**config.mk**
```make
export PLATFORM = asap7
export DESIGN_NAME = arp_rx_parser_flat
export DESIGN_NICKNAME = d
export VERILOG_FILES = /design/src/rtl/arp_rx_parser_if.sv /design/src/rtl/arp_rx_parser.sv /design/src/flat_wrapper.sv
export SDC_FILE = /design/constraint.sdc
export NUM_CORES = 1
export LEC_CHECK = 0
export BUFFER_PORTS_ARGS = -buffer_cell BUFx2_ASAP7_75t_R
export CORE_UTILIZATION = 40
export CORNER = TC
export DETAILED_ROUTE_END_ITERATION = 10
export PLACE_DENSITY_LB_ADDON = 0.3
export SYNTH_ARGS = -nofsm -noshare
export SYNTH_HDL_FRONTEND = slang
export SYNTH_SLANG_ARGS = --single-unit
```
**constraint.sdc**
```tcl
# times in ps, capacitances in fF
create_clock -name rx_mac_aclk -period 5390 [get_ports rx_mac_aclk]
set_input_delay 1078 -clock rx_mac_aclk [delete_from_list [all_inputs] [get_ports rx_mac_aclk]]
set_output_delay 1078 -clock rx_mac_aclk [all_outputs]
set_load 2 [all_outputs]
```
**src/rtl/arp_rx_parser_if.sv**
```systemverilog
// Bundles the RX MAC byte stream and the ARP event handshake of arp_rx_parser.
// The master side is the parser; the slave side is the MAC plus event consumer.
interface arp_rx_parser_if;
    logic [7:0]  rx_axis_mac_tdata;
    logic        rx_axis_mac_tvalid;
    logic        rx_axis_mac_tlast;
    logic        rx_axis_mac_tuser;

    logic        m_arp_tvalid;
    logic        m_arp_tready;
    logic        m_arp_is_reply;
    logic [47:0] m_arp_smac;
    logic [31:0] m_arp_sip;

    modport master (
        input  rx_axis_mac_tdata, rx_axis_mac_tvalid, rx_axis_mac_tlast, rx_axis_mac_tuser,
        input  m_arp_tready,
        output m_arp_tvalid, m_arp_is_reply, m_arp_smac, m_arp_sip
    );

    modport slave (
        output rx_axis_mac_tdata, rx_axis_mac_tvalid, rx_axis_mac_tlast, rx_axis_mac_tuser,
        output m_arp_tready,
        input  m_arp_tvalid, m_arp_is_reply, m_arp_smac, m_arp_sip
    );
endinterface

```
**src/rtl/arp_rx_parser.sv**
```systemverilog
// ARP receive parser: validates Ethernet/ARP header bytes, filters on local IP/MAC,
// and queues qualified request/reply events in a small FWFT FIFO with statistics.
module arp_rx_parser #(
    parameter int unsigned FIFO_DEPTH   = 4,
    parameter bit          CHECK_DMAC   = 1'b1,
    parameter bit          ACCEPT_REPLY = 1'b1
) (
    input  logic                  rx_mac_aclk,
    input  logic                  rx_mac_reset,
    input  logic [31:0]           local_ip,
    input  logic [47:0]           local_mac,
    arp_rx_parser_if.master       bus,
    output logic [15:0]           stat_req_cnt,
    output logic [15:0]           stat_rep_cnt,
    output logic [15:0]           stat_drop_cnt,
    output logic [15:0]           stat_err_cnt
);

    localparam int unsigned AW      = (FIFO_DEPTH > 1) ? $clog2(FIFO_DEPTH) : 1;
    localparam logic [AW:0] DEPTH_C = (AW+1)'(FIFO_DEPTH);
    localparam int unsigned EW      = 1 + 48 + 32;

    typedef enum logic {S_PARSE, S_DISCARD} state_t;

    state_t        state_q, state_d;
    logic [10:0]   idx_q, idx_d;
    logic [39:0]   sh_q, sh_d;
    logic          is_reply_q, is_reply_d;
    logic [47:0]   sha_q, sha_d;
    logic [31:0]   spa_q, spa_d;
    logic          commit_q, commit_d;

    logic [EW-1:0] fifo_mem_q [FIFO_DEPTH];
    logic [AW-1:0] wr_ptr_q, wr_ptr_d;
    logic [AW-1:0] rd_ptr_q, rd_ptr_d;
    logic [AW:0]   count_q, count_d;

    logic [15:0]   req_cnt_q, req_cnt_d;
    logic [15:0]   rep_cnt_q, rep_cnt_d;
    logic [15:0]   drop_cnt_q, drop_cnt_d;
    logic [15:0]   err_cnt_q, err_cnt_d;

    logic          beat;
    logic          field_bad;
    logic [47:0]   cur48;
    logic          fifo_valid;
    logic          fifo_full;
    logic          pop;
    logic          push;
    logic          drop;
    logic [EW-1:0] entry_d;

    function automatic logic [15:0] sat_inc(input logic [15:0] v);
        return (v == '1) ? v : v + 16'd1;
    endfunction

    assign beat  = bus.rx_axis_mac_tvalid;
    // Multi-byte fields are compared once their last byte arrives, using the
    // previously shifted bytes concatenated with the current one.
    assign cur48 = {sh_q, bus.rx_axis_mac_tdata};

    always_comb begin
        state_d    = state_q;
        idx_d      = idx_q;
        sh_d       = sh_q;
        is_reply_d = is_reply_q;
        sha_d      = sha_q;
        spa_d      = spa_q;
        commit_d   = 1'b0;
        field_bad  = 1'b0;

        if (beat) begin
            sh_d  = cur48[39:0];
            idx_d = bus.rx_axis_mac_tlast ? '0 :
                    ((idx_q == 11'd2047) ? idx_q : idx_q + 11'd1);

            if (state_q == S_PARSE) begin
                case (idx_q)
                    11'd5:  if (CHECK_DMAC && !(cur48 == '1 || cur48 == local_mac)) field_bad = 1'b1;
                    11'd13: if (cur48[15:0] != 16'h0806) field_bad = 1'b1;
                    11'd15: if (cur48[15:0] != 16'h0001) field_bad = 1'b1;
                    11'd17: if (cur48[15:0] != 16'h0800) field_bad = 1'b1;
                    11'd18: if (bus.rx_axis_mac_tdata != 8'd6) field_bad = 1'b1;
                    11'd19: if (bus.rx_axis_mac_tdata != 8'd4) field_bad = 1'b1;
                    11'd21: begin
                        if (cur48[15:0] == 16'h0001)                      is_reply_d = 1'b0;
                        else if (ACCEPT_REPLY && cur48[15:0] == 16'h0002) is_reply_d = 1'b1;
                        else                                              field_bad  = 1'b1;
                    end
                    11'd27: sha_d = cur48;
                    11'd31: spa_d = cur48[31:0];
                    11'd41: if (cur48[31:0] != local_ip) field_bad = 1'b1;
                    default: ;
                endcase

                if (field_bad) begin
                    state_d = bus.rx_axis_mac_tlast ? S_PARSE : S_DISCARD;
                end else if (bus.rx_axis_mac_tlast && idx_q >= 11'd41 && !bus.rx_axis_mac_tuser) begin
                    commit_d = 1'b1;
                end
            end else if (bus.rx_axis_mac_tlast) begin
                state_d = S_PARSE;
            end
        end
    end

    // The committed fields stay stable for the write cycle: the next frame
    // cannot reach its OPER/SHA/SPA bytes within one cycle of tlast.
    always_comb begin
        fifo_valid = (count_q != '0);
        fifo_full  = (count_q == DEPTH_C);
        pop        = fifo_valid && bus.m_arp_tready;
        push       = commit_q && (!fifo_full || pop);
        drop       = commit_q && fifo_full && !pop;
        entry_d    = {is_reply_q, sha_q, spa_q};

        wr_ptr_d   = push ? wr_ptr_q + 1'b1 : wr_ptr_q;
        rd_ptr_d   = pop  ? rd_ptr_q + 1'b1 : rd_ptr_q;
        case ({push, pop})
            2'b10:   count_d = count_q + 1'b1;
            2'b01:   count_d = count_q - 1'b1;
            default: count_d = count_q;
        endcase

        req_cnt_d  = (push && !is_reply_q) ? sat_inc(req_cnt_q) : req_cnt_q;
        rep_cnt_d  = (push &&  is_reply_q) ? sat_inc(rep_cnt_q) : rep_cnt_q;
        drop_cnt_d = drop ? sat_inc(drop_cnt_q) : drop_cnt_q;
        err_cnt_d  = (beat && bus.rx_axis_mac_tlast && bus.rx_axis_mac_tuser) ?
                     sat_inc(err_cnt_q) : err_cnt_q;
    end

    always_ff @(posedge rx_mac_aclk or posedge rx_mac_reset) begin
        if (rx_mac_reset) begin
            state_q    <= S_PARSE;
            idx_q      <= '0;
            sh_q       <= '0;
            is_reply_q <= 1'b0;
            sha_q      <= '0;
            spa_q      <= '0;
            commit_q   <= 1'b0;
            wr_ptr_q   <= '0;
            rd_ptr_q   <= '0;
            count_q    <= '0;
            req_cnt_q  <= '0;
            rep_cnt_q  <= '0;
            drop_cnt_q <= '0;
            err_cnt_q  <= '0;
            fifo_mem_q <= '{default: '0};
        end else begin
            state_q    <= state_d;
            idx_q      <= idx_d;
            sh_q       <= sh_d;
            is_reply_q <= is_reply_d;
            sha_q      <= sha_d;
            spa_q      <= spa_d;
            commit_q   <= commit_d;
            wr_ptr_q   <= wr_ptr_d;
            rd_ptr_q   <= rd_ptr_d;
            count_q    <= count_d;
            req_cnt_q  <= req_cnt_d;
            rep_cnt_q  <= rep_cnt_d;
            drop_cnt_q <= drop_cnt_d;
            err_cnt_q  <= err_cnt_d;
            if (push) fifo_mem_q[wr_ptr_q] <= entry_d;
        end
    end

    assign bus.m_arp_tvalid = fifo_valid;
    assign {bus.m_arp_is_reply, bus.m_arp_smac, bus.m_arp_sip} = fifo_mem_q[rd_ptr_q];

    assign stat_req_cnt  = req_cnt_q;
    assign stat_rep_cnt  = rep_cnt_q;
    assign stat_drop_cnt = drop_cnt_q;
    assign stat_err_cnt  = err_cnt_q;

endmodule

```
**src/flat_wrapper.sv**
```systemverilog
// flat-port wrapper written by rule: the top's interface ports become plain ports
module arp_rx_parser_flat 
#(
    parameter int unsigned FIFO_DEPTH   = 4,
    parameter bit          CHECK_DMAC   = 1'b1,
    parameter bit          ACCEPT_REPLY = 1'b1
)
  (rx_mac_aclk, rx_mac_reset, local_ip, local_mac, stat_req_cnt, stat_rep_cnt, stat_drop_cnt, stat_err_cnt, bus_rx_axis_mac_tdata, bus_rx_axis_mac_tvalid, bus_rx_axis_mac_tlast, bus_rx_axis_mac_tuser, bus_m_arp_tready, bus_m_arp_tvalid, bus_m_arp_is_reply, bus_m_arp_smac, bus_m_arp_sip);
  arp_rx_parser_if bus_i ();
  input  logic rx_mac_aclk;
  input  logic rx_mac_reset;
  input  logic [31:0] local_ip;
  input  logic [47:0] local_mac;
  output logic [15:0] stat_req_cnt;
  output logic [15:0] stat_rep_cnt;
  output logic [15:0] stat_drop_cnt;
  output logic [15:0] stat_err_cnt;
  input wire logic [$bits(bus_i.rx_axis_mac_tdata)-1:0] bus_rx_axis_mac_tdata;
  input wire logic [$bits(bus_i.rx_axis_mac_tvalid)-1:0] bus_rx_axis_mac_tvalid;
  input wire logic [$bits(bus_i.rx_axis_mac_tlast)-1:0] bus_rx_axis_mac_tlast;
  input wire logic [$bits(bus_i.rx_axis_mac_tuser)-1:0] bus_rx_axis_mac_tuser;
  input wire logic [$bits(bus_i.m_arp_tready)-1:0] bus_m_arp_tready;
  output wire logic [$bits(bus_i.m_arp_tvalid)-1:0] bus_m_arp_tvalid;
  output wire logic [$bits(bus_i.m_arp_is_reply)-1:0] bus_m_arp_is_reply;
  output wire logic [$bits(bus_i.m_arp_smac)-1:0] bus_m_arp_smac;
  output wire logic [$bits(bus_i.m_arp_sip)-1:0] bus_m_arp_sip;
  assign bus_i.rx_axis_mac_tdata = bus_rx_axis_mac_tdata;
  assign bus_i.rx_axis_mac_tvalid = bus_rx_axis_mac_tvalid;
  assign bus_i.rx_axis_mac_tlast = bus_rx_axis_mac_tlast;
  assign bus_i.rx_axis_mac_tuser = bus_rx_axis_mac_tuser;
  assign bus_i.m_arp_tready = bus_m_arp_tready;
  assign bus_m_arp_tvalid = bus_i.m_arp_tvalid;
  assign bus_m_arp_is_reply = bus_i.m_arp_is_reply;
  assign bus_m_arp_smac = bus_i.m_arp_smac;
  assign bus_m_arp_sip = bus_i.m_arp_sip;
  arp_rx_parser #(.FIFO_DEPTH(FIFO_DEPTH), .CHECK_DMAC(CHECK_DMAC), .ACCEPT_REPLY(ACCEPT_REPLY)) u_core (.rx_mac_aclk(rx_mac_aclk), .rx_mac_reset(rx_mac_reset), .local_ip(local_ip), .local_mac(local_mac), .bus(bus_i), .stat_req_cnt(stat_req_cnt), .stat_rep_cnt(stat_rep_cnt), .stat_drop_cnt(stat_drop_cnt), .stat_err_cnt(stat_err_cnt));
endmodule
```
# Yosys cells after proc, flatten, opt, wreduce, memory -nomap -nowiden
# Cells that the tools add are included.
# op_classes
muxes,30
order_cmp,4
bitwise,7
reduce_logical,28
n_eq_ne,29
n_addsub,9
# op_table
cell,n
324-bit bitwise mux,1
81-bit 2-to-1 mux,3
81-bit binary-select mux with 2-bit select,1
81-bit demux with 2-bit select,1
11-bit by 5-bit == test with 1-bit output (second input constant),6
16-bit by 1-bit adder with 16-bit output (second input constant),4
16-bit == test (second input constant),4
48-bit == test,1
48-bit == test (second input constant),1
16-bit by 12-bit != test with 1-bit output (second input constant),2
32-bit != test,1
11-bit by 4-bit == test with 1-bit output (second input constant),2
11-bit 2-to-1 mux,2
1-bit 2-to-1 mux,20
16-bit by 1-bit == test with 1-bit output (second input constant),1
16-bit by 2-bit == test with 1-bit output (second input constant),1
16-bit by 1-bit != test with 1-bit output (second input constant),1
8-bit by 3-bit != test with 1-bit output (second input constant),2
11-bit by 1-bit adder with 11-bit output (second input constant),1
11-bit == test (second input constant),1
11-bit by 3-bit == test with 1-bit output (second input constant),1
11-bit by 6-bit == test with 1-bit output (second input constant),1
11-bit by 6-bit greater-or-equal comparator with 1-bit output (second input constant),1
1-bit logical AND,11
20 further kinds,37
# word_totals
output_inout_bits,146
register_bits,529

# Logic depth before layout (Yosys ltp)
# Gate-level depths: netlist (run 1).
# logic_depth
depth_word,9
depth_mapped,9
mapped_depth_nobuf,7

# Worst setup path before layout (run 1)
# OpenSTA, ideal clock, no wires.
# synth_timing
kind,input-to-reg
from,input port bus_m_arp_tready
to,register u_core.req_cnt_q[13] (netlist: u_core.stat_req_cnt[13])
setup_ps,18.9
required_ps,5371.1
arrival_time_ps,1324.4
path_slack_ps,4046.7
path_buffers,1
cell_stages,8
cell_sequence,BUFx2 > OR2x2 > OA211x2 > OAI21x1 > OR3x1 > OR3x1 > OR2x2 > XNOR2x2
# synth_via
elab_chain_len,5
# synth_lines
element,line_no,rtl
from (decl),flat_wrapper.sv:22,input wire logic [$bits(bus_i.m_arp_tready)-1:0] bus_m_arp_tready;
1-bit logical AND,arp_rx_parser.sv:112,pop = fifo_valid && bus.m_arp_tready;
1-bit logical OR,arp_rx_parser.sv:113,push = commit_q && (!fifo_full || pop);
1-bit logical AND,arp_rx_parser.sv:113,
1-bit logical AND,arp_rx_parser.sv:125,req_cnt_d = (push && !is_reply_q) ? sat_inc(req_cnt_q) : req_cnt_q;
2-bit AND reduction (no line),--,
to (signal assigned),arp_rx_parser.sv:160,req_cnt_q <= req_cnt_d;
to (decl),arp_rx_parser.sv:38,"logic [15:0] req_cnt_q, req_cnt_d;"
# No other way between the ends.
# A chain may end at the register's enable or synchronous reset.

# Worst setup path after layout (run 1)
# layout_timing
from,register u_core.rd_ptr_q[0]
to,output port bus_m_arp_smac[9]
# layout_via
elab_chain_len,4
# layout_lines
element,line_no,rtl
from (decl),arp_rx_parser.sv:35,"logic [AW-1:0] rd_ptr_q, rd_ptr_d;"
from (signal assigned),arp_rx_parser.sv:158,rd_ptr_q <= rd_ptr_d;
2-bit NOT with 3-bit output (implied by the code),arp_rx_parser.sv:169,"assign {bus.m_arp_is_reply, bus.m_arp_smac, bus.m_arp_sip} = fifo_mem_q[rd_ptr_q];"
81-bit binary-select mux with 2-bit select,arp_rx_parser.sv:169,
81-bit 2-to-1 mux (implied by the code) (2 in a row),arp_rx_parser.sv:169,
to (decl),flat_wrapper.sv:25,output wire logic [$bits(bus_i.m_arp_smac)-1:0] bus_m_arp_smac;
# No other way between the ends. The select of a mux whose other input is x is not followed.

==> key figures, run 1 <==
Status
  • Status: completed

Pwr
  • Total power: 0.000294 W
  • Power Density: 650 mW/mm^2
  • VDD IR-drop max: 0.412 mV
  • Pleak: 350 nW

Clocking
  • CTS tree: built
  • Clk buf depth: 3
  • Post-cts sizing count: 0
  • H-tree lvl count: 1
  • Post-CTS Setup Repair Bufs: 0
  • TritonCTS buffer count: 30
  • # hold bufs at CTS: 0
  • Clock Latency Late Sink: 106 ps
  • Worst-path clk slew: 17 ps
  • Sink Count: 529
  • CTS root buffer: BUFx8

Routing
  • 1st-pass router iterations: 4
  • # DRC: 0
  • WL final: 9.79 mm
  • M2 wire length: 3.74 mm
  • Via/cell ratio: 7.59
  • Vias post-DR: 27.7k
  • M3 WL: 4.65 mm
  • Routed wl M4: 1.14 mm
  • WL/cell: 2.68 um
  • Top layer used by detailed routing: M5
  • Final antenna-violating net count: 0
  • DRT iter0 DRCs: 667

Final layout
  • Area delta synth->final: 12.9%
  • Design area: 452 sq um
  • Ant diodes: 0
  • Layout cell share with drive strength beyond 1: 0.251
  • Most frequent cells in the layout: DFFASRHQNx1, TIEHIx1, AOI21x1
  • Layout Nets: 3435

Global routing
  • Largest net degree at the start of global routing: 131
  • Tot GR Track Use: 0.101
  • First-pass GRT wire length: 14.5 mm
  • Vias in the first global route: 23.8k
  • Overflow after GRT: 0

Logic synthesis
  • Synth unique cells: 32
  • Yosys warns: 1
  • Ranking of synthesized cells by area: DFFASRHQNx1, AOI21x1, NAND2x1
  • Yosys reg bits: 529
  • Register area share after synthesis: 0.500
  • Yosys top cell area share: 0.500
  • Post-synthesis cell area: 401 sq um
  • Synth area leader: DFFASRHQNx1
  • Cells after Synth: 2708
  • Synthesized area per cell: 0.148 sq um

Die
  • Die Y: 33.7 um
  • Starting Density: 0.405
  • Die ar.: 0.00113 sq mm
  • Chip width: 33.7 um
  • Core area: 989 sq um
  • # rows: 116
  • Top-Level Pins: 240

Setup path
  • Reg2Reg Depth: 8
  • Worst EP arrival: 633 ps
  • Worst R2R Start: u_core.idx_q[9]
  • Crit path from: u_core.rd_ptr_q[0]
  • Worst setup EP type: output pin
  • Crit Path Class: flip-flop to output pin
  • Critical Path RT: 4312 ps
  • Crit-path max FO: 112
  • Critical path launch point type: flip-flop
  • Worst reg2reg endpoint: u_core.sha_q[21]
  • Reg2reg setup slack: 4903 ps

Timing
  • Final period util: 0.317
  • Hold Worst Slack: 56.9 ps
  • Final hold vios: 0
  • Worst Skew: 12.9 ps
  • Fin crit period: 1711 ps
  • RSZ-0062 raised after global routing: no
  • Tightest Pin Transition: 298 ps
  • Min setup slack post-route: 3679 ps
  • Final setup TNS: 0 ps
  • Max-slew violations: 0
  • Slew margin rel.: 0.0692
  • Final Setup Violations: 0
  • Fmax achieved: 0.584 GHz

Place
  • Placer congestion estimate: 0.578
  • Cell area after placement: 439 sq um
  • HPWL Detailed: 6.34 mm
  • Pre-CTS setup slack: 3816 ps
  • Buffers on Ports: 239

Hold path
  • Hold crit path type: flip-flop to flip-flop
  • Worst hold start: u_core.fifo_mem_q[5]
  • Worst Hold Endpoint: u_core.fifo_mem_q[5]
  • WHS Path Cells: 1

Job
  • Max Cap Viol: 0
## report_power, final
part / internal [W] / total [W] / switching, W
Combinational: 0.0000479 / 0.000105 / 0.0000572
Clock: 0.0000452 / 0.0000890 / 0.0000438
Sequential: 0.0000943 / 0.0000997 / 0.00000525
## cell usage after synthesis (all sizes together)
library cell,count
TIEHI,1
AO22,4
OR5,23
AND4,9
AND3,190
AND5,6
OA211,86
NOR3,1
OA21,180
OR4,38
NAND2,266
OAI22,3
AO21,184
INV,282
XOR2,15
OR3,46
XNOR2,99
OAI21,26
AOI21,281
AND2,126
AOI221,1
DFFASRHQN,529
AO32,4
AO221,2
NOR2,101
OR2,10
BUF,195
## layout make-up
class,count,area [sq um]
tie,529,23.1
tap,291,8.49
timing repair buffer,268,21.0
clock inverter,17,2.22
inverter,282,12.4
fill,5162,537
clock buffer,39,11.1
sequential,529,201
multi-input combinational,1701,174
## per-layer routing
layer | vias up | GRT usage
M7 | - | 0
M6 | 0 | 0
M5 | 0 | 0.0179
M4 | 203 | 0.0273
M3 | 1825 | 0.195
M2 | 16000 | 0.255
M1 | 9695 | -
## registers in the layout (all words and copies together), names as in the netlist
register,count
u_core.is_reply_q,1
u_core.stat_drop_cnt,16
u_core.stat_rep_cnt,16
u_core.stat_req_cnt,16
u_core.fifo_mem_q,324
u_core.sh_q,40
u_core.rd_ptr_q,2
u_core.count_q,3
u_core.idx_q,11
u_core.commit_q,1
u_core.stat_err_cnt,16
u_core.sha_q,48
u_core.wr_ptr_q,2
u_core.spa_q,32
u_core.state_q,1
## cells by family after synthesis
| logic type | share of synthesized area |
|---|---|
| AO/OA/AOI/OAI | 0.205 |
| XOR/XNOR | 0.0457 |
| other | 0.000109 |
| flip-flops | 0.500 |
| AND/OR/NAND/NOR | 0.182 |
| buffers and inverters | 0.0665 |
## metrics by stage
step | cells | util
final | 3656 | 0.457
after global routing | 3656 | 0.457
after CTS | 3655 | 0.457
after detailed placement | 3599 | 0.443
after global placement | 3599 | 0.443
after floorplan | 3236 | -
## worst max-delay path, stage by stage, from the launching register on
cell and delay, ps:
DFFASRHQNx1 141, BUFx3 96, BUFx6f 66, NOR2x1 42, AO21x1 30, AO21x1 26
BUFx2 26
## worst max-delay path by stage
stage                     slack [ps]           endpoint
after floorplan                 2834    u_core.commit_q
after global placement          3825  bus_m_arp_smac[9]
after detailed placement        3816  bus_m_arp_smac[9]
after CTS                       3702  bus_m_arp_smac[9]
after global routing            3654  bus_m_arp_smac[9]
final                           3679  bus_m_arp_smac[9]
(Power assumes the default switching activity.)
==> inputs of run 2 (changes only) <==
- ABC_AREA: not set -> 1
- clock period: 5390 -> 1770 ps (I/O delays scaled with it)
==> key figures, run 2 <==
Clocking
  • CTS root buffer: BUFx8
  • Worst-path clk slew: 17 ps (about the same)
  • TritonCTS buffer count: 31 (+3.3%)
  • H-tree lvl count: 1 (unchanged)
  • Clk buf depth: 3 (unchanged)
  • Post-cts sizing count: 0 (unchanged)
  • CTS tree: built
  • Post-CTS Setup Repair Bufs: 0 (unchanged)
  • # hold bufs at CTS: 0 (unchanged)
  • Sink Count: 529 (unchanged)
  • Clock Latency Late Sink: 106 ps (about the same)

Routing
  • M2 wire length: 3.76 mm (+0.43%)
  • DRT iter0 DRCs: 622 (-6.7%)
  • Routed wl M4: 833 um (-27%)
  • Final antenna-violating net count: 0 (unchanged)
  • Vias post-DR: 26.5k (-4.6%)
  • 1st-pass router iterations: 4 (unchanged)
  • # DRC: 0 (unchanged)
  • Via/cell ratio: 7.01 (-7.6%)
  • WL final: 9.11 mm (-6.9%)
  • WL/cell: 2.41 um (-9.9%)
  • M3 WL: 4.33 mm (-6.8%)

Die
  • Die ar.: 0.00115 sq mm (+1.9%)
  • Chip width: 34.0 um (+0.96%)
  • # rows: 118 (+1.7%)
  • Core area: 0.00102 sq mm (+2.8%)
  • Starting Density: 0.402 (-0.00281)
  • Die Y: 34.0 um (+0.96%)
  • Top-Level Pins: 240 (unchanged)

Place
  • Buffers on Ports: 239 (unchanged)
  • Placed cells: 3719 (+3.3%)
  • HPWL Detailed: 6.03 mm (-5.0%)
  • Cell area after placement: 446 sq um (+1.6%)
  • Placer congestion estimate: 0.553 (-4.5%)
  • Pre-CTS setup slack: 898 ps (-2917 ps)

Final layout
  • Finished Layout Cells: 3776 (+3.3%)
  • Largest register by flop count: u_core.fifo_mem_q
  • Layout cell share with drive strength beyond 1: 0.157 (-0.0945)
  • Design area: 459 sq um (+1.5%)
  • Area delta synth->final: 12.3%
  • Reg area: 201 sq um (unchanged)
  • Most common cell after layout, fill and taps aside: AO21x1
  • Max reg flops: 324 (unchanged)
  • Fillers: 5173 (+0.21%)
  • Most frequent cells in the layout: AO21x1, NOR2x1, DFFASRHQNx1, TIEHIx1, BUFx2
  • Area of the multi-input gates: 184 sq um (+5.9%)
  • Top flop regs: u_core.fifo_mem_q x324, u_core.sha_q x48, u_core.sh_q x40
  • Layout Nets: 3551 (+3.4%)
  • Ant diodes: 0 (unchanged)

Logic synthesis
  • Yosys reg bits: 529 (unchanged)
  • Most used DFF post-synth: DFFASRHQNx1
  • Yosys top cell area share: 0.490 (-0.0101)
  • Synth top cells by count: AO21x1, NOR2x1, DFFASRHQNx1
  • Yosys warns: 1 (unchanged)
  • Register area share after synthesis: 0.490 (-0.0101)
  • Count leader, synth: AO21x1
  • Synth unique cells: 36 (+13%)
  • Synthesized area per cell: 0.145 sq um (-2.0%)
  • Cells after Synth: 2821 (+4.2%)
  • Post-synthesis cell area: 409 sq um (+2.1%)
  • Ys async rst share: 1.00 (unchanged)
  • Synth area leader: DFFASRHQNx1
  • Ranking of synthesized cells by area: DFFASRHQNx1, AO21x1, NOR2x1

Setup path
  • Critical-path top delay cell: BUFx3
  • Most frequent CP cell: AO21x1
  • Crit-path max FO: 86 (-23%)
  • Worst setup EP type: output pin
  • Critical path launch point type: flip-flop
  • Crit Path Class: flip-flop to output pin
  • CP bufs+invs: 3 (unchanged)
  • Worst path top cell family by delay: buffers and inverters
  • Worst EP arrival: 492 ps (-141 ps)
  • Reg2Reg Depth: 8 (unchanged)
  • Critical Path RT: 1416 ps (-2896 ps)
  • Ordered cell list for the critical path: INVx4 > BUFx3 > AO21x1 > AO21x1 > NAND2x1 > BUFx2
  • Crit path depth: 6 (unchanged)
  • CP max stage delay: 116 ps (-25 ps)

Timing
  • Final period util: 0.478
  • Min setup slack post-route: 924 ps (-2755 ps)
  • Worst Skew: 13.1 ps (+0.257 ps)
  • Final Setup Violations: 0 (unchanged)
  • Final hold vios: 0 (unchanged)
  • RSZ-0062 raised after global routing: no
  • Max-slew violations: 47 (+47)
  • Fin crit period: 846 ps
  • Final setup TNS: 0 ps (unchanged)
  • Fmax achieved: 1.18 GHz
  • Tightest Pin Transition: 390 ps (+91.9 ps)
  • Slew margin rel.: -0.218 (-0.287)

Global routing
  • Tot GR Track Use: 0.0928 (-0.00789)
  • Largest net degree at the start of global routing: 121 (-7.6%)
  • Vias in the first global route: 23.4k (-1.4%)
  • First-pass GRT wire length: 13.7 mm (-5.3%)
  • Overflow after GRT: 0 (unchanged)

Hold path
  • Hold crit path type: flip-flop to flip-flop
  • WHS Path Cells: 1 (unchanged)

Pwr
  • Total power: 0.00114 W (+290%)
  • VDD IR-drop max: 1.17 mV (+180%)
  • Pleak: 314 nW (-10%)
  • Power Density: 2480 mW/mm^2 (+280%)

Job
  • Max Cap Viol: 0 (unchanged)

Status
  • Failing checks: slew limit
  • Status: finished, violations left
## run 2: changes by cell type in the layout (fill, tap and decap cells not counted), sizes merged, moves of 59 or more
| cell | previous run | this run |
|---|---|---|
| AND2 | 126 | 40 |
| AND3 | 190 | 29 |
| AO21 | 184 | 769 |
| AOI21 | 281 | 38 |
| INV | 296 | 220 |
| NAND2 | 266 | 200 |
| NOR2 | 101 | 550 |
| OA21 | 180 | 6 |
| OA211 | 86 | 1 |
| XNOR2 | 99 | 40 |
| XOR2 | 15 | 91 |
## run 2: path summary, 6_finish.rpt
path / start / endpoint / slack, ps
min reg2reg: u_core.stat_req_cnt[15] / u_core.stat_req_cnt[15] / 55
max in group asynchronous: rx_mac_reset / u_core.fifo_mem_q[49] / 1151
max: u_core.rd_ptr_q[1] / bus_m_arp_sip[15] / 924
max reg2reg: u_core.count_q[0] / u_core.fifo_mem_q[276] / 1146
min: u_core.stat_req_cnt[15] / u_core.stat_req_cnt[15] / 55
min in group asynchronous: rx_mac_reset / u_core.stat_rep_cnt[5] / 262
## run 2: power by group
part           switching, W  internal, W  total, W
Combinational      0.000220     0.000216  0.000436
Clock              0.000128     0.000140  0.000268
Sequential        0.0000552     0.000378  0.000433
## run 2: through the flow
step,utilization,hold WS [ps]
after global routing,0.452,56.7
after floorplan,-,53.9
after global placement,0.439,56.2
after CTS,0.451,55.8
after detailed placement,0.439,55.8
final,0.452,55.3
## run 2: cell type report
class                           instances  area share
Sequential cell                       529       0.437
Multi-Input combinational cell       1889       0.401
Tie cell                              529      0.0504
Timing Repair Buffer                  267      0.0449
Clock buffer                           45      0.0252
Inverter                              210      0.0208
Tap cell                              296      0.0188
Clock inverter                         11     0.00267
## run 2: cells by family (layout without fill, tap and decap cells)
kind of cell    after synthesis  after routing  share of synthesized area
other cells                   1            529                   0.000107
simple gates                910            910                      0.211
compound gates              848            848                      0.187
xor+xnor                    131            131                     0.0514
flops                       529            529                      0.490
buf+inv                     402            533                     0.0602
## run 2: per-layer routing
metal,up-vias,GRT usage,share of wire
M7,-,0,0
M6,0,0,0
M5,0,0.0123,0.021
M2,15100,0.238,0.41
M1,9805,-,-
M4,168,0.0241,0.091
M3,1371,0.182,0.48
==> inputs of run 3 (changes only) <==
- ABC_AREA: 1 -> 0
- clock period: 1770 -> 840 ps (I/O delays scaled with it)
==> key figures, run 3 (same netlist as run 1, synthesis figures left out) <==
Status
  • Status: finished, violations left
  • Failing checks: slew limit

Routing
  • Final antenna-violating net count: 0 (unchanged)
  • WL final: 9.96 mm (+9.3%)
  • Vias post-DR: 28.1k (+6.0%)
  • 1st-pass router iterations: 5 (+1)
  • DRT iter0 DRCs: 538 (-14%)
  • Via/cell ratio: 7.67 (+9.4%)
  • WL/cell: 2.72 um (+13%)
  • # DRC: 0 (unchanged)

Setup path
  • CP max stage delay: 143 ps (+27 ps)
  • Worst path top cell family by delay: flip-flops
  • CP bufs+invs: 2 (-1)
  • Worst EP arrival: 542 ps (+50 ps)
  • Critical Path RT: 672 ps (-744 ps)
  • Reg2reg setup slack: 316 ps (-831 ps)
  • Crit Path Class: flip-flop to output pin
  • Ordered cell list for the critical path: BUFx10 > OA211x2 > AO21x1 > BUFx2
  • Critical path launch point type: flip-flop
  • Worst setup EP type: output pin
  • Worst reg2reg endpoint: u_core.sha_q[4]
  • Critical-path top delay cell: DFFASRHQNx1
  • Reg2Reg Depth: 8 (unchanged)
  • Crit-path max FO: 92 (+7.0%)
  • Worst R2R Start: u_core.idx_q[9]

Die
  • Die Y: 33.7 um (-0.95%)
  • Core area: 989 sq um (-2.7%)
  • Starting Density: 0.405 (+0.00281)
  • # rows: 116 (-1.7%)
  • Die ar.: 0.00113 sq mm (-1.9%)
  • Top-Level Pins: 240 (unchanged)
  • Chip width: 33.7 um (-0.95%)

Timing
  • Tightest Pin Transition: 322 ps (-68.1 ps)
  • Min setup slack post-route: 130 ps (-794 ps)
  • Final Setup Violations: 0 (unchanged)
  • Final setup TNS: 0 ps (unchanged)
  • Final hold vios: 0 (unchanged)
  • RSZ-0062 raised after global routing: no
  • Slew margin rel.: -0.00519 (+0.213)
  • Hold Worst Slack: 57.1 ps (+1.78 ps)
  • Fmax achieved: 1.41 GHz
  • Fin crit period: 710 ps
  • Worst Skew: 13.5 ps (+0.410 ps)
  • Final period util: 0.845
  • Max-slew violations: 8 (-83%)

Final layout
  • Area delta synth->final: 12.9%
  • Layout cell share with drive strength beyond 1: 0.251 (+0.0945)
  • Max reg flops: 324 (unchanged)
  • Top flop regs: u_core.fifo_mem_q x324, u_core.sha_q x48, u_core.sh_q x40
  • Design area: 453 sq um (-1.4%)
  • Largest register by flop count: u_core.fifo_mem_q
  • Layout Nets: 3436 (-3.2%)
  • Final Util: 0.458 (+0.00594)
  • Ant diodes: 0 (unchanged)
  • Most frequent cells in the layout: DFFASRHQNx1, TIEHIx1, AOI21x1

Hold path
  • Worst hold start: u_core.fifo_mem_q[24]
  • Worst Hold Endpoint: u_core.fifo_mem_q[24]
  • Hold crit path type: flip-flop to flip-flop
  • WHS Path Cells: 1 (unchanged)

Clocking
  • Sink Count: 529 (unchanged)
  • Clock Latency Late Sink: 107 ps (about the same)
  • CTS tree: built
  • TritonCTS buffer count: 30 (-3.2%)
  • # hold bufs at CTS: 0 (unchanged)
  • Post-CTS Setup Repair Bufs: 0 (unchanged)
  • H-tree lvl count: 1 (unchanged)
  • Worst-path clk slew: 18 ps (about the same)
  • Post-cts sizing count: 0 (unchanged)
  • CTS root buffer: BUFx8
  • Clk buf depth: 3 (unchanged)

Global routing
  • First-pass GRT wire length: 14.7 mm (+7.0%)
  • M4 global-route usage: 0.0272 (+0.00307)
  • Overflow after GRT: 0 (unchanged)
  • M3 global-route usage: 0.203 (+0.0208)
  • M2 usage: 0.257 (+0.0194)
  • Tot GR Track Use: 0.102 (+0.00949)
  • Largest net degree at the start of global routing: 150 (+24%)
  • Top Usage Layer GRT: M2
  • Vias in the first global route: 24.0k (+2.5%)

Place
  • Cell area after placement: 439 sq um (-1.5%)
  • Pre-CTS setup slack: 306 ps (-592 ps)
  • Placer congestion estimate: 0.578 (+4.6%)
  • Buffers on Ports: 239 (unchanged)
  • HPWL Detailed: 6.40 mm (+6.3%)

Pwr
  • Pleak: 351 nW (+12%)
  • VDD IR-drop max: 2.30 mV (+97%)
  • Power Density: 4170 mW/mm^2 (+68%)

Job
  • Max Cap Viol: 0 (unchanged)
run 3: changes by cell type in the layout (fill, tap and decap cells not counted), sizes merged, moves of 31 or more:
| cell | previous run | this run |
|---|---|---|
| INV | 220 | 292 |
| OA211 | 1 | 86 |
| NAND3 | 31 | 0 |
| OA21 | 6 | 180 |
| NAND2 | 200 | 266 |
| XNOR2 | 40 | 99 |
| XOR2 | 91 | 15 |
| NOR2 | 550 | 101 |
| AND3 | 29 | 190 |
| AND2 | 40 | 126 |
| AOI21 | 38 | 281 |
| AO21 | 769 | 184 |
run 3: final cells by class:
cell class | count | area, sq um
Multi-Input combinational cell | 1701 | 174
Tap cell | 291 | 8.49
Inverter | 282 | 12.5
Sequential cell | 529 | 201
Tie cell | 529 | 23.1
Fill cell | 5087 | 537
Clock buffer | 43 | 11.4
Timing Repair Buffer | 269 | 21.4
Clock inverter | 12 | 1.55
run 3: metal layers:
metal,up-vias,wire length [um]
M5,6,227
M6,0,2
M2,16400,3780
M4,182,1150
M1,9697,-
M3,1815,4800
M7,-,0
run 3: stage by stage:
step / instances / power (W)
floorplan: 3236 / 0.00118
global placement: 3600 / 0.00134
detailed placement: 3600 / 0.00134
CTS: 3655 / 0.00190
global route: 3656 / 0.00195
finish: 3656 / 0.00189
run 3: power breakdown:
group | total, W | internal [W] | switching [W]
Sequential | 0.000639 | 0.000605 | 0.0000338
Combinational | 0.000680 | 0.000310 | 0.000370
Clock | 0.000568 | 0.000292 | 0.000276
Total | 0.00189 | 0.00121 | 0.000679
run 3: worst max path at each step:
stage | from | cells after the start | to | slack [ps]
final | u_core.rd_ptr_q[0] | 4 | bus_m_arp_sip[27] | 130
after CTS | u_core.rd_ptr_q[0] | 5 | bus_m_arp_sip[24] | 193
after detailed placement | bus_m_arp_tready | 7 | u_core.fifo_mem_q[220] | 306
after global routing | u_core.rd_ptr_q[0] | 4 | bus_m_arp_sip[27] | 135
after global placement | u_core.rd_ptr_q[0] | 5 | bus_m_arp_sip[24] | 304
after floorplan | rx_mac_reset | 1 | u_core.commit_q | 188
